**src/rtl/turn_pkg.sv**
```systemverilog
// Shared types and helpers for the N-player turn sequencer.
// Holds the state encoding and the seat-rotation function.
package turn_pkg;

    localparam int STATE_W = 3;

    typedef enum logic [STATE_W-1:0] {
        IDLE  = 3'd0,
        INFO  = 3'd1,
        HUMAN = 3'd2,
        CPU   = 3'd3,
        CHECK = 3'd4,
        OVER  = 3'd5
    } state_t;

    // Seat following idx in an n-seat rotation; wraps from n-1 back to 0.
    function automatic int next_player(input int idx, input int n);
        return (idx >= n - 1) ? 0 : idx + 1;
    endfunction

endpackage

```
**src/rtl/turn_timer.sv**
```systemverilog
// Per-turn seconds timer: a clk prescaler feeding a down-counting seconds register.
// expire flags the wrap cycle that takes the last second away.
module turn_timer #(
    parameter int TICKS_PER_SEC = 50_000_000,
    parameter int TURN_SECS     = 15,
    localparam int SW  = $clog2(TURN_SECS + 1),
    localparam int PSW = (TICKS_PER_SEC > 1) ? $clog2(TICKS_PER_SEC) : 1
) (
    input  logic          clk,
    input  logic          rst,
    input  logic          load,
    input  logic          run,
    output logic [SW-1:0] secs_left,
    output logic          expire
);

    logic [PSW-1:0] prescaler;
    logic           wrap;

    assign wrap   = run && (prescaler == PSW'(TICKS_PER_SEC - 1));
    assign expire = wrap && (secs_left == SW'(1));

    // Load wins over run so a fresh turn always starts from a full budget.
    always_ff @(posedge clk or posedge rst) begin
        if (rst) begin
            prescaler <= '0;
            secs_left <= '0;
        end else if (load) begin
            prescaler <= '0;
            secs_left <= SW'(TURN_SECS);
        end else if (run) begin
            if (wrap) begin
                prescaler <= '0;
                secs_left <= secs_left - SW'(1);
            end else begin
                prescaler <= prescaler + PSW'(1);
            end
        end
    end

endmodule

```
**src/rtl/turn_sequencer.sv**
```systemverilog
// N-player turn controller: rotates seats, times each turn and runs the
// victory/draw check after every committed move.
module turn_sequencer
    import turn_pkg::*;
#(
    parameter int                     NUM_PLAYERS   = 2,
    parameter logic [NUM_PLAYERS-1:0] CPU_MASK      = 2'b10,
    parameter int                     TICKS_PER_SEC = 50_000_000,
    parameter int                     TURN_SECS     = 15,
    localparam int PW = (NUM_PLAYERS > 2) ? $clog2(NUM_PLAYERS) : 1,
    localparam int SW = $clog2(TURN_SECS + 1)
) (
    input  logic          clk,
    input  logic          rst,
    input  logic          start,
    input  logic          move_valid,
    input  logic          cpu_done,
    input  logic          win,
    input  logic          draw,
    output logic [PW-1:0] cur_player,
    output logic          info,
    output logic          alu_en,
    output logic          pmw,
    output logic [SW-1:0] secs_left,
    output logic          timeout,
    output logic          game_over,
    output logic          winner_valid,
    output logic [PW-1:0] winner
);

    // Mask padded to the full index range so any cur_player value selects in bounds.
    localparam int            MW       = 1 << PW;
    localparam logic [MW-1:0] CPU_PAD  = MW'(CPU_MASK);

    state_t state;
    logic   expire;

    assign info      = (state == INFO);
    assign alu_en    = (state == HUMAN);
    assign pmw       = (state == CPU);
    assign game_over = (state == OVER);

    turn_timer #(
        .TICKS_PER_SEC (TICKS_PER_SEC),
        .TURN_SECS     (TURN_SECS)
    ) u_timer (
        .clk       (clk),
        .rst       (rst),
        .load      (state == INFO),
        .run       ((state == HUMAN) || (state == CPU)),
        .secs_left (secs_left),
        .expire    (expire)
    );

    // A committed move always beats a same-cycle expiry.
    always_ff @(posedge clk or posedge rst) begin
        if (rst) begin
            state        <= IDLE;
            cur_player   <= '0;
            timeout      <= 1'b0;
            winner_valid <= 1'b0;
            winner       <= '0;
        end else begin
            timeout <= 1'b0;
            case (state)
                IDLE: begin
                    if (start) begin
                        state      <= INFO;
                        cur_player <= '0;
                    end
                end
                INFO: begin
                    state <= CPU_PAD[cur_player] ? CPU : HUMAN;
                end
                HUMAN: begin
                    if (move_valid) begin
                        state <= CHECK;
                    end else if (expire) begin
                        state      <= INFO;
                        cur_player <= PW'(next_player(int'(cur_player), NUM_PLAYERS));
                        timeout    <= 1'b1;
                    end
                end
                CPU: begin
                    if (cpu_done) begin
                        state <= CHECK;
                    end else if (expire) begin
                        state      <= INFO;
                        cur_player <= PW'(next_player(int'(cur_player), NUM_PLAYERS));
                        timeout    <= 1'b1;
                    end
                end
                CHECK: begin
                    if (win) begin
                        state        <= OVER;
                        winner       <= cur_player;
                        winner_valid <= 1'b1;
                    end else if (draw) begin
                        state        <= OVER;
                        winner_valid <= 1'b0;
                    end else begin
                        state      <= INFO;
                        cur_player <= PW'(next_player(int'(cur_player), NUM_PLAYERS));
                    end
                end
                OVER: begin
                    if (start) begin
                        state        <= INFO;
                        cur_player   <= '0;
                        winner_valid <= 1'b0;
                        winner       <= '0;
                    end
                end
                default: state <= IDLE;
            endcase
        end
    end

endmodule

```
**config.mk**
```make
export PLATFORM = asap7
export DESIGN_NAME = turn_sequencer
export DESIGN_NICKNAME = d
export VERILOG_FILES = /design/src/rtl/turn_pkg.sv /design/src/rtl/turn_timer.sv /design/src/rtl/turn_sequencer.sv
export SDC_FILE = /design/constraint.sdc
export NUM_CORES = 1
export LEC_CHECK = 0
export BUFFER_PORTS_ARGS = -buffer_cell BUFx3_ASAP7_75t_R
export CAP_MARGIN = 20
export CORE_ASPECT_RATIO = 0.7
export CORE_MARGIN = 1
export CORE_UTILIZATION = 56
export CORNER = WC
export DETAILED_ROUTE_END_ITERATION = 10
export PLACE_DENSITY = 0.77
export SLEW_MARGIN = 20
export SYNTH_ARGS = -nofsm -noshare
export SYNTH_HDL_FRONTEND = slang
export SYNTH_HIERARCHICAL = 1
export SYNTH_MINIMUM_KEEP_SIZE = 0
export SYNTH_SLANG_ARGS = --single-unit
```
**constraint.sdc**
```tcl
# times in ps, capacitances in fF
create_clock -name clk -period 1450 [get_ports clk]
set_clock_uncertainty 15 [all_clocks]
set_input_delay 145 -clock clk [delete_from_list [all_inputs] [get_ports clk]]
set_output_delay 145 -clock clk [all_outputs]
set_load 2 [all_outputs]
```
==> impl_metrics.json, run 1 <==
{
  "route.m3.wl_um": 222,
  "cp.arrival_ps": 685,
  "synth_cell_type_count": 34,
  "powerDensity_mw_per_mm2": 1810,
  "hold_class": "in2async",
  "hold_violations": 0,
  "min_period_ps": 652,
  "r2r-end": "u_timer/prescaler[22]$_DFFE_PP0P_",
  "netlist_instances": 213,
  "reg2reg_depth": 7,
  "avgSynthCellArea_um2": 0.149,
  "synth_compound_area_share_pct": 12.7,
  "synth-xor-area-share_pct": 7.10,
  "crit_type": "reg2reg",
  "setup_viol": 0,
  "ys_seq_area_share_pct": 44.3,
  "drt-wirelength-per-cell_um": 1.67,
  "cts_resized": 0,
  "cts_buffers": 5,
  "clock_latency_ps": 78,
  "tritoncts": "built",
  "fin_nets": 268,
  "rsz0062_at_grt": "false",
  "max_freq_mhz": 1530,
  "ant_nets": 0,
  "r2r_start": "state[0]$_DFFE_PP0P_",
  "maxCapViolCount": 0,
  "die_y_um": 8.29,
  "port-buffer-count": 18,
  "cellLeakagePower_nw": 363,
  "die_w_um": 11.0,
  "tightestPinTransition_ps": 201,
  "period_share_pct": 44.9,
  "peakVddDrop_mv": 1.10,
  "num_antenna_cells": 0,
  "grt_pass1_vias": 1875,
  "cts_buffer_depth": 2,
  "endpoint": "u_timer/prescaler[22]$_DFFE_PP0P_",
  "synthAdderAreaFrac_pct": 0.415,
  "crit_start": "state[0]$_DFFE_PP0P_",
  "yosys_register_bits": 37,
  "cp_max_fo": 14,
  "final_util_pct": 67.1,
  "hold_buffers": 0,
  "drt-total-wl_um": 512,
  "io_pins": 19,
  "ys_warn_count": 33,
  "grt-ovfl-total": 0,
  "slew_viol_final": 0,
  "first_pass_iters": 3,
  "num_rows": 22,
  "routabilityCongestion": 0.526,
  "core_um2": 52.9,
  "synth-simple-area-share_pct": 27.7,
  "path_clk_slew_ps": 52,
  "status": "complete, no violations",
  "totalNegativeSetupSlack_ps": 0,
  "final_cell_mix": "37 x DFFASRHQNx1, 37 x TIEHIx1, 18 x INVx1, 18 x BUFx3, 17 x AND3x1",
  "layout-drive-gt1-share_pct": 29.4,
  "root_buffer": "BUFx2",
  "hpwl_um": 390,
  "m4_length_um": 57,
  "worstSetupEndpointType": "register",
  "grt_pass1_wl_um": 857,
  "drcViolationCount": 0,
  "cts_setup_buffers": 0,
  "relSlewSlack_pct": 37.2,
  "vias": 2095,
  "drtIter0Drc": 30,
  "startpoint_type": "register",
  "syn_to_final_growth_pct": 12.3,
  "synth_comb_area_leader": "simple AND/OR/NAND/NOR gates",
  "grtUsageTotal_pct": 7.24,
  "wl_m2_um": 217,
  "r2r_slack_ps": 798,
  "syn_area_um2": 31.6,
  "cts_max_level": 2,
  "viasPerCell": 6.85,
  "initial_core_util_pct": 59.8,
  "cts_sinks": 37,
  "grt_max_degree": 31,
  "dieArea_um2": 91.0,
  "required_ps": 1483
}
routing by layer:
layer,vias to the layer above,global-route usage (%),share of wire (%)
M1,785,-,-
M2,1146,18.6,42
M7,-,0,0
M4,19,2.76,11
M6,0,0,0
M5,0,1.75,2.9
M3,145,12.5,43
worst min path at each step:
stage	endpoint	slack, ps	depth (start not counted)
6_report	winner$_DFFE_PP0P_	64	2
3_3_place_gp	cur_player$_DFFE_PP0P_	89	1
2_1_floorplan	cur_player$_DFFE_PP0P_	78	1
3_5_place_dp	cur_player$_DFFE_PP0P_	89	1
5_1_grt	winner$_DFFE_PP0P_	59	2
4_1_cts	winner_valid$_DFFE_PP0P_	61	2
stage by stage:
step	total power, mW	hold WS [ps]	worst slack, ps	instances	instance area, um2
floorplan	0.0474	77.6	841	248	33.2
global placement	0.0497	88.9	828	298	34.7
detailed placement	0.0498	89.2	818	298	34.7
CTS	0.0646	61.4	805	306	35.5
global route	0.0668	59.2	778	306	35.5
finish	0.0642	64.1	798	306	35.5
critical path, cell delays in order, from the launching register on:
cell and delay [ps]:
DFFASRHQNx1 166, INVx1 49, AND3x1 83, NOR2x1 40
OR4x2 106, OR4x1 76, XOR2x2 54, AND2x2 28
cell type report:
type	instances	area [um2]
Fill cell	289	17.4
Multi-Input combinational cell	141	15.2
Sequential cell	37	14.0
Tie cell	37	1.62
Timing Repair Buffer	18	1.57
Tap cell	44	1.28
Inverter	21	1.01
Clock buffer	8	0.846
cells by family (layout without fill, tap and decap cells):
family | after synthesis | in the layout
simple gates | 90 | 90
flops | 37 | 37
compound gates | 36 | 36
buf+inv | 33 | 47
xor+xnor | 14 | 14
other cells | 2 | 37
fa+ha+maj | 1 | 1
sequential cells by signal (all words and copies together) (netlist names):
| signal | flops |
|---|---|
| u_timer/secs_left | 4 |
| cur_player | 1 |
| u_timer/prescaler | 26 |
| winner_valid | 1 |
| state | 3 |
| timeout | 1 |
| winner | 1 |
cells in the mapped netlist:
library cell,instances,share of area [%]
XOR2x2,9,4.6
OAI21x1,14,5.2
AO21x1,9,2.5
OR4x2,5,1.8
INVx5,1,0.32
NOR2x1,9,2.5
AND4x1,1,0.32
BUFx3,1,0.28
NAND2x1,6,1.7
AND3x1,17,4.7
OA211x2,5,1.8
DFFASRHQNx1,37,44
OR2x2,6,1.7
BUFx2,6,1.4
AO32x1,1,0.37
AND2x4,2,0.92
NOR3x1,2,1.0
OR5x1,1,0.37
MAJx2,1,0.41
OR4x1,9,2.9
AND2x2,15,4.1
AOI22x1,1,0.46
INVx2,1,0.18
INVx1,19,2.6
OAI22x1,1,0.46
OR3x1,11,3.0
AOI21x1,3,1.1
AO22x1,2,0.83
TIEHIx1,2,0.28
AND5x1,3,1.1
BUFx12f,1,0.83
NAND3x1,3,1.5
XNOR2x2,5,2.5
BUFx6f,4,1.8
power by group:
group,switching [mW],leakage [nW],total (mW),internal [mW]
combinational,0.0134,273,0.0251,0.0114
sequential,0.00469,75.7,0.0240,0.0192
clock,0.00739,14.1,0.0152,0.00779
total,0.0255,363,0.0642,0.0384
Power figures use the tool's default switching activity.
==> run 2, diff against run 1 <==
CORE_UTILIZATION = 54   (was 56)
PLACE_DENSITY = 0.78   (was 0.77)
clock period = 530 ps   (was 1450 ps; I/O delays follow)
==> run 2 against run 1 <==
Compared with the run above:
- register-to-register slack got worse by 780 ps
- clock power rose by 100%
- largest cell class unchanged
- die area rose by 2.9%
- design area rose by 6.0%
- global-route usage rose by 0.58 points
- worst hold slack got worse by 51 ps
- power rose to 2.8 times the previous value
- non-clock buffer count rose by 30
- critical endpoint is now cur_player$_DFFE_PP0P_
- setup slack got worse by 780 ps
- sequential cell count did not move
==> impl_metrics.json, run 2 (synthesized netlist as in run 1, its figures left out) <==
{
  "status": "complete, no violations",
  "die_w_um": 11.1,
  "dieArea_um2": 93.7,
  "cp.arrival_ps": 553,
  "crit_type": "reg2reg",
  "path_clk_slew_ps": 48,
  "syn_to_final_growth_pct": 19.0,
  "grt-ovfl-total": 0,
  "first_pass_iters": 4,
  "cellLeakagePower_nw": 398,
  "root_buffer": "BUFx2",
  "cts_max_level": 2,
  "cp_slowest_stage_delay_ps": 109,
  "num_rows": 23,
  "vias": 2260,
  "regArea_um2": 14.0,
  "finish.instance_area_um2": 37.6,
  "grt_pass1_vias": 2000,
  "initial_core_util_pct": 56.2,
  "setup_viol": 0,
  "r2r_slack_ps": 14,
  "crit_start": "u_timer/prescaler[3]$_DFFE_PP0P_",
  "pre_cts_slack_ps": 17.4,
  "startpoint_type": "register",
  "worstSetupEndpointType": "register",
  "reg2reg_depth": 7,
  "viasPerCell": 6.69,
  "final_common_cell": "BUFx2",
  "cts_resized": 0,
  "cts_buffers": 5,
  "layout-drive-gt1-share_pct": 37.3,
  "regMostFlops": "u_timer/prescaler",
  "r2r_start": "u_timer/prescaler[3]$_DFFE_PP0P_",
  "use_m4_pct": 2.41,
  "max_freq_mhz": 1940,
  "drtIter0Drc": 67,
  "port-buffer-count": 18,
  "period_share_pct": 97.4,
  "rsz0062_at_grt": "false",
  "drt-wirelength-per-cell_um": 1.66,
  "cts_buffer_depth": 2,
  "top_usage_layer": "M2",
  "ant_nets": 0,
  "endpoint": "cur_player$_DFFE_PP0P_",
  "holdWs_ps": 13.4,
  "slowest_stage": "DFFASRHQNx1",
  "required_ps": 566,
  "p_total_mw": 0.178,
  "tightestPinTransition_ps": 201,
  "timing.critical_path.cells": "OR4x2, NOR3x1, AND4x1, AND5x1, AOI22x1, OR4x1, OAI21x1",
  "setup_ws_ps": 13.7,
  "cts_sinks": 37,
  "hold_class": "in2reg",
  "grt_use_m2_pct": 20.0,
  "die_y_um": 8.40,
  "slew_viol_final": 0,
  "m3_usage_pct": 14.4,
  "drt-total-wl_um": 560,
  "multi_input_area_um2": 15.3,
  "placed_area_um2": 36.6,
  "core_um2": 56.3,
  "cp_max_fo": 6,
  "maxCapViolCount": 0,
  "nFillCells": 307,
  "final_cell_mix": "38 x BUFx2, 37 x DFFASRHQNx1, 37 x TIEHIx1",
  "fin_nets": 298,
  "peakVddDrop_mv": 3.35,
  "powerDensity_mw_per_mm2": 4730,
  "io_pins": 19,
  "grt_max_degree": 31,
  "routabilityCongestion": 0.507,
  "totalNegativeSetupSlack_ps": 0,
  "hold_violations": 0,
  "grtUsageTotal_pct": 7.82,
  "relSlewSlack_pct": 37.1,
  "r2r-end": "cur_player$_DFFE_PP0P_",
  "hold_depth": 3,
  "grt_pass1_wl_um": 922,
  "clock_latency_ps": 78,
  "tritoncts": "built",
  "hpwl_um": 428,
  "num_antenna_cells": 0,
  "drcViolationCount": 0,
  "min_period_ps": 516,
  "top_regs": "u_timer/prescaler x26, u_timer/secs_left x4, state x3",
  "cts_setup_buffers": 0,
  "largest_reg_flops": 26
}
## run 2: cell count changes in the layout (fill, tap and decap cells not counted), sizes merged
cell  previous run  this run
BUF             26        56
## run 2: critical path: cells and delay by family, from the launching register on
family | cells | cell delay, ps
AO/OA/AOI/OAI | 2 | 40
flip-flops | 1 | 109
AND/OR/NAND/NOR | 5 | 326
## run 2: worst min path at each step
stage,from,endpoint
after detailed placement,rst,timeout$_DFF_PP0_
after global routing,cpu_done,state[0]$_DFFE_PP0P_
after floorplan,rst,cur_player$_DFFE_PP0P_
final,cpu_done,state[0]$_DFFE_PP0P_
after CTS,rst,winner_valid$_DFFE_PP0P_
after global placement,rst,winner_valid$_DFFE_PP0P_
## run 2: final cells by class
| type | count | area share (%) |
|---|---|---|
| Sequential cell | 37 | 37.3 |
| Timing Repair Buffer | 48 | 9.99 |
| Multi-Input combinational cell | 141 | 40.6 |
| Tap cell | 46 | 3.56 |
| Clock buffer | 8 | 1.55 |
| Inverter | 21 | 2.75 |
| Tie cell | 37 | 4.30 |
## run 2: power by group
| part | internal, mW | switching (mW) | leakage, nW | total (mW) |
|---|---|---|---|---|
| Clock | 0.0118 | 0.0193 | 7.54 | 0.0311 |
| Combinational | 0.0394 | 0.0482 | 315 | 0.0880 |
| Sequential | 0.0527 | 0.00606 | 75.7 | 0.0588 |
| Total | 0.104 | 0.0736 | 398 | 0.178 |
## run 2: through the flow
| stage | util (%) | cells |
|---|---|---|
| 2_1_floorplan | - | 248 |
| 4_1_cts | 66.6 | 336 |
| 6_report | 66.8 | 338 |
| 3_3_place_gp | 64.9 | 323 |
| 5_1_grt | 66.8 | 338 |
| 3_5_place_dp | 64.9 | 323 |
## run 2: metal layers
| layer | routed length, um | part of all wire, % | up-vias |
|---|---|---|---|
| M1 | - | - | 845 |
| M4 | 68 | 12 | 17 |
| M6 | 0 | 0 | 0 |
| M2 | 221 | 39 | 1230 |
| M5 | 11 | 2.0 | 0 |
| M7 | 0 | 0 | - |
| M3 | 258 | 46 | 168 |
## run 2: timing repair
item | 4_1_cts | 5_1_grt
hold endpoints to repair | 9 | 5
endpoints found under the setup margin | 0 | 0
hold buffers | 5 | 2
==> run 3, diff against run 2 <==
ABC_AREA = 1   (was unset)
CORE_UTILIZATION = 56   (was 54)
PLACE_DENSITY = 0.76   (was 0.78)
SYNTH_HIERARCHICAL = unset   (was 1)
SYNTH_MINIMUM_KEEP_SIZE = unset   (was 0)
clock period = 477 ps   (was 530 ps; I/O delays follow)
==> run 3 against run 2 <==
Compared with the run above:
- global-route usage rose by 1.2 points
- synthesized cell count rose by 47%
- clock power rose by 16%
- non-clock buffer count rose by 5
- wire length rose by 36%
- critical path depth did not move
- via count rose by 29%
- die area rose by 16%
- sequential share of layout area fell by 7.3 points
- register-to-register slack improved by 7 ps
- fmax rose by 13%
- design area rose by 24%
- largest power group unchanged
- highest routed layer unchanged
==> impl_metrics.json, run 3 <==
{
  "required_ps": 516,
  "initial_core_util_pct": 58.5,
  "min_to": "winner_valid$_DFFE_PP0P_",
  "cellLeakagePower_nw": 482,
  "viasPerCell": 6.42,
  "crit_cells": 7,
  "grtUsageTotal_pct": 8.98,
  "timing.critical_path.cells": "NOR2x1, AND2x2, NAND2x2, NOR2x2, AOI21x1, BUFx3, AND3x2",
  "syn_area_um2": 39.5,
  "cp_max_fo": 9,
  "ant_nets": 0,
  "dieArea_um2": 109,
  "hpwl_um": 595,
  "path_clk_slew_ps": 50,
  "worstSetupEndpointType": "register",
  "layout-drive-gt1-share_pct": 26.8,
  "crit_buf_inv": 1,
  "regMostFlops": "u_timer.prescaler",
  "hold_violations": 0,
  "drtIter0Drc": 40,
  "holdWs_ps": 5.93,
  "cts_max_level": 2,
  "pre_cts_slack_ps": 29.4,
  "period_share_pct": 95.7,
  "num_rows": 25,
  "max_freq_mhz": 2190,
  "synth_cell_type_count": 29,
  "yosysTopAreaCell": "DFFASRHQNx1",
  "r2r_slack_ps": 21,
  "grt_pass1_wl_um": 1240,
  "syn_to_final_growth_pct": 18.5,
  "hold_start": "win",
  "placed_area_um2": 45.2,
  "min_period_ps": 456,
  "rsz0062_at_grt": "false",
  "cts_buffers": 5,
  "status": "complete, no violations",
  "cts_buffer_depth": 2,
  "startpoint_type": "register",
  "grt_pass1_vias": 2668,
  "synth-async-reset-ratio_pct": 100,
  "final_cell_mix": "47 x NOR2x1, 47 x INVx1, 38 x NAND2x1",
  "vias": 2909,
  "die_y_um": 9.02,
  "num_antenna_cells": 0,
  "cts_sinks": 37,
  "yosysMostFrequentCell": "INVx1",
  "first_pass_iters": 4,
  "yosysTopAreaCellShare_pct": 35.5,
  "die_w_um": 12.0,
  "drt-total-wl_um": 760,
  "ys_seq_area_share_pct": 35.5,
  "maxCapViolCount": 0,
  "powerDensity_mw_per_mm2": 6210,
  "root_buffer": "BUFx2",
  "setup_ws_ps": 20.6,
  "critPathTopFamily": "simple AND/OR/NAND/NOR gates",
  "crit_type": "reg2reg",
  "io_pins": 19,
  "largest_reg_flops": 26,
  "core_um2": 67.4,
  "slowest_stage": "DFFASRHQNx1",
  "cts_resized": 0,
  "slew_viol_final": 0,
  "finish.instance_area_um2": 46.8,
  "p_total_mw": 0.290,
  "cp_slowest_stage_delay_ps": 110,
  "avgSynthCellArea_um2": 0.126,
  "grt-ovfl-total": 0,
  "fin_nets": 409,
  "drt-wirelength-per-cell_um": 1.68,
  "relSlewSlack_pct": 64.2,
  "clock_latency_ps": 79,
  "hold_class": "in2reg",
  "yosys_register_bits": 37,
  "netlist_instances": 314,
  "peakVddDrop_mv": 3.41,
  "grt_max_degree": 38,
  "drcViolationCount": 0,
  "synthFlopType": "DFFASRHQNx1",
  "hold_depth": 3,
  "r2r-end": "u_timer.prescaler[14]$_DFFE_PP0P_",
  "totalNegativeSetupSlack_ps": 0,
  "top_regs": "u_timer.prescaler x26, u_timer.secs_left x4, state x3",
  "cp.arrival_ps": 495,
  "routabilityCongestion": 0.548,
  "port-buffer-count": 18,
  "setup_viol": 0,
  "tritoncts": "built",
  "tightestPinTransition_ps": 115,
  "synth_common_cells": "48 x INVx1, 47 x NOR2x1, 38 x NAND2x1",
  "r2r_start": "u_timer.prescaler[2]$_DFFE_PP0P_",
  "reg2reg_depth": 7,
  "synthTopCellsByArea": "DFFASRHQNx1 36%, NOR2x1 10%, NAND2x1 8.4%",
  "ys_warn_count": 1
}
-- run 3: what timing repair did --
item,in CTS,in global routing
hold buffers,1,5
setup endpoints to repair,0,1
setup buffers,0,2
hold endpoints to repair,1,9
-- run 3: kinds of logic (layout without fill, tap and decap cells) --
group,Yosys count,after routing,share of synthesized area [%]
other,1,37,0.111
DFF,37,37,35.5
AOI/OAI and AO/OA,63,63,16.8
buffers and inverters,57,110,7.72
and+or+nand+nor,153,153,38.6
xor gates and xnor gates,3,3,1.22
-- run 3: how the worst max path moves through the flow --
stage | endpoint | startpoint | slack [ps]
after floorplan | u_timer.prescaler[19]$_DFFE_PP0P_ | u_timer.prescaler[0]$_DFFE_PP0P_ | 39
after global placement | u_timer.prescaler[12]$_DFFE_PP0P_ | u_timer.prescaler[2]$_DFFE_PP0P_ | 37
after detailed placement | u_timer.prescaler[12]$_DFFE_PP0P_ | u_timer.prescaler[2]$_DFFE_PP0P_ | 29
after CTS | info | state[0]$_DFFE_PP0P_ | 23
after global routing | u_timer.prescaler[12]$_DFFE_PP0P_ | u_timer.prescaler[2]$_DFFE_PP0P_ | 4
final | u_timer.prescaler[14]$_DFFE_PP0P_ | u_timer.prescaler[2]$_DFFE_PP0P_ | 21
-- run 3: cell type report --
class	instances	area [um2]
clock buffers	8	0.583
well taps	50	1.46
multi-input cells	219	22.4
flip-flops and latches	37	14.0
fillers	390	20.7
repair buffers	53	4.51
inverters	49	2.22
tie cells	37	1.62
-- run 3: worst register-to-register path, stage by stage (launching register included) --
cell,delay [ps]
DFFASRHQNx1,110
NOR2x1,44
AND2x2,47
NAND2x2,26
NOR2x2,22
AOI21x1,60
BUFx3,62
AND3x2,47
-- run 3: where the power goes --
part | switching [mW] | internal (mW)
clock | 0.0230 | 0.0131
combinational | 0.100 | 0.0758
sequential | 0.0120 | 0.0656
total | 0.135 | 0.154
-- run 3: through the flow --
step / cells / util [%]
2_1_floorplan: 350 / -
3_3_place_gp: 435 / 67.0
3_5_place_dp: 435 / 67.0
4_1_cts: 444 / 68.0
5_1_grt: 453 / 69.3
6_report: 453 / 69.3
-- run 3: per-layer routing --
metal	wire length, um	track usage, %	part of all wire, %
M5	11	1.48	1.4
M3	353	17.1	46
M2	315	22.9	41
M6	0	0	0
M7	0	0	0
M4	80	2.10	11
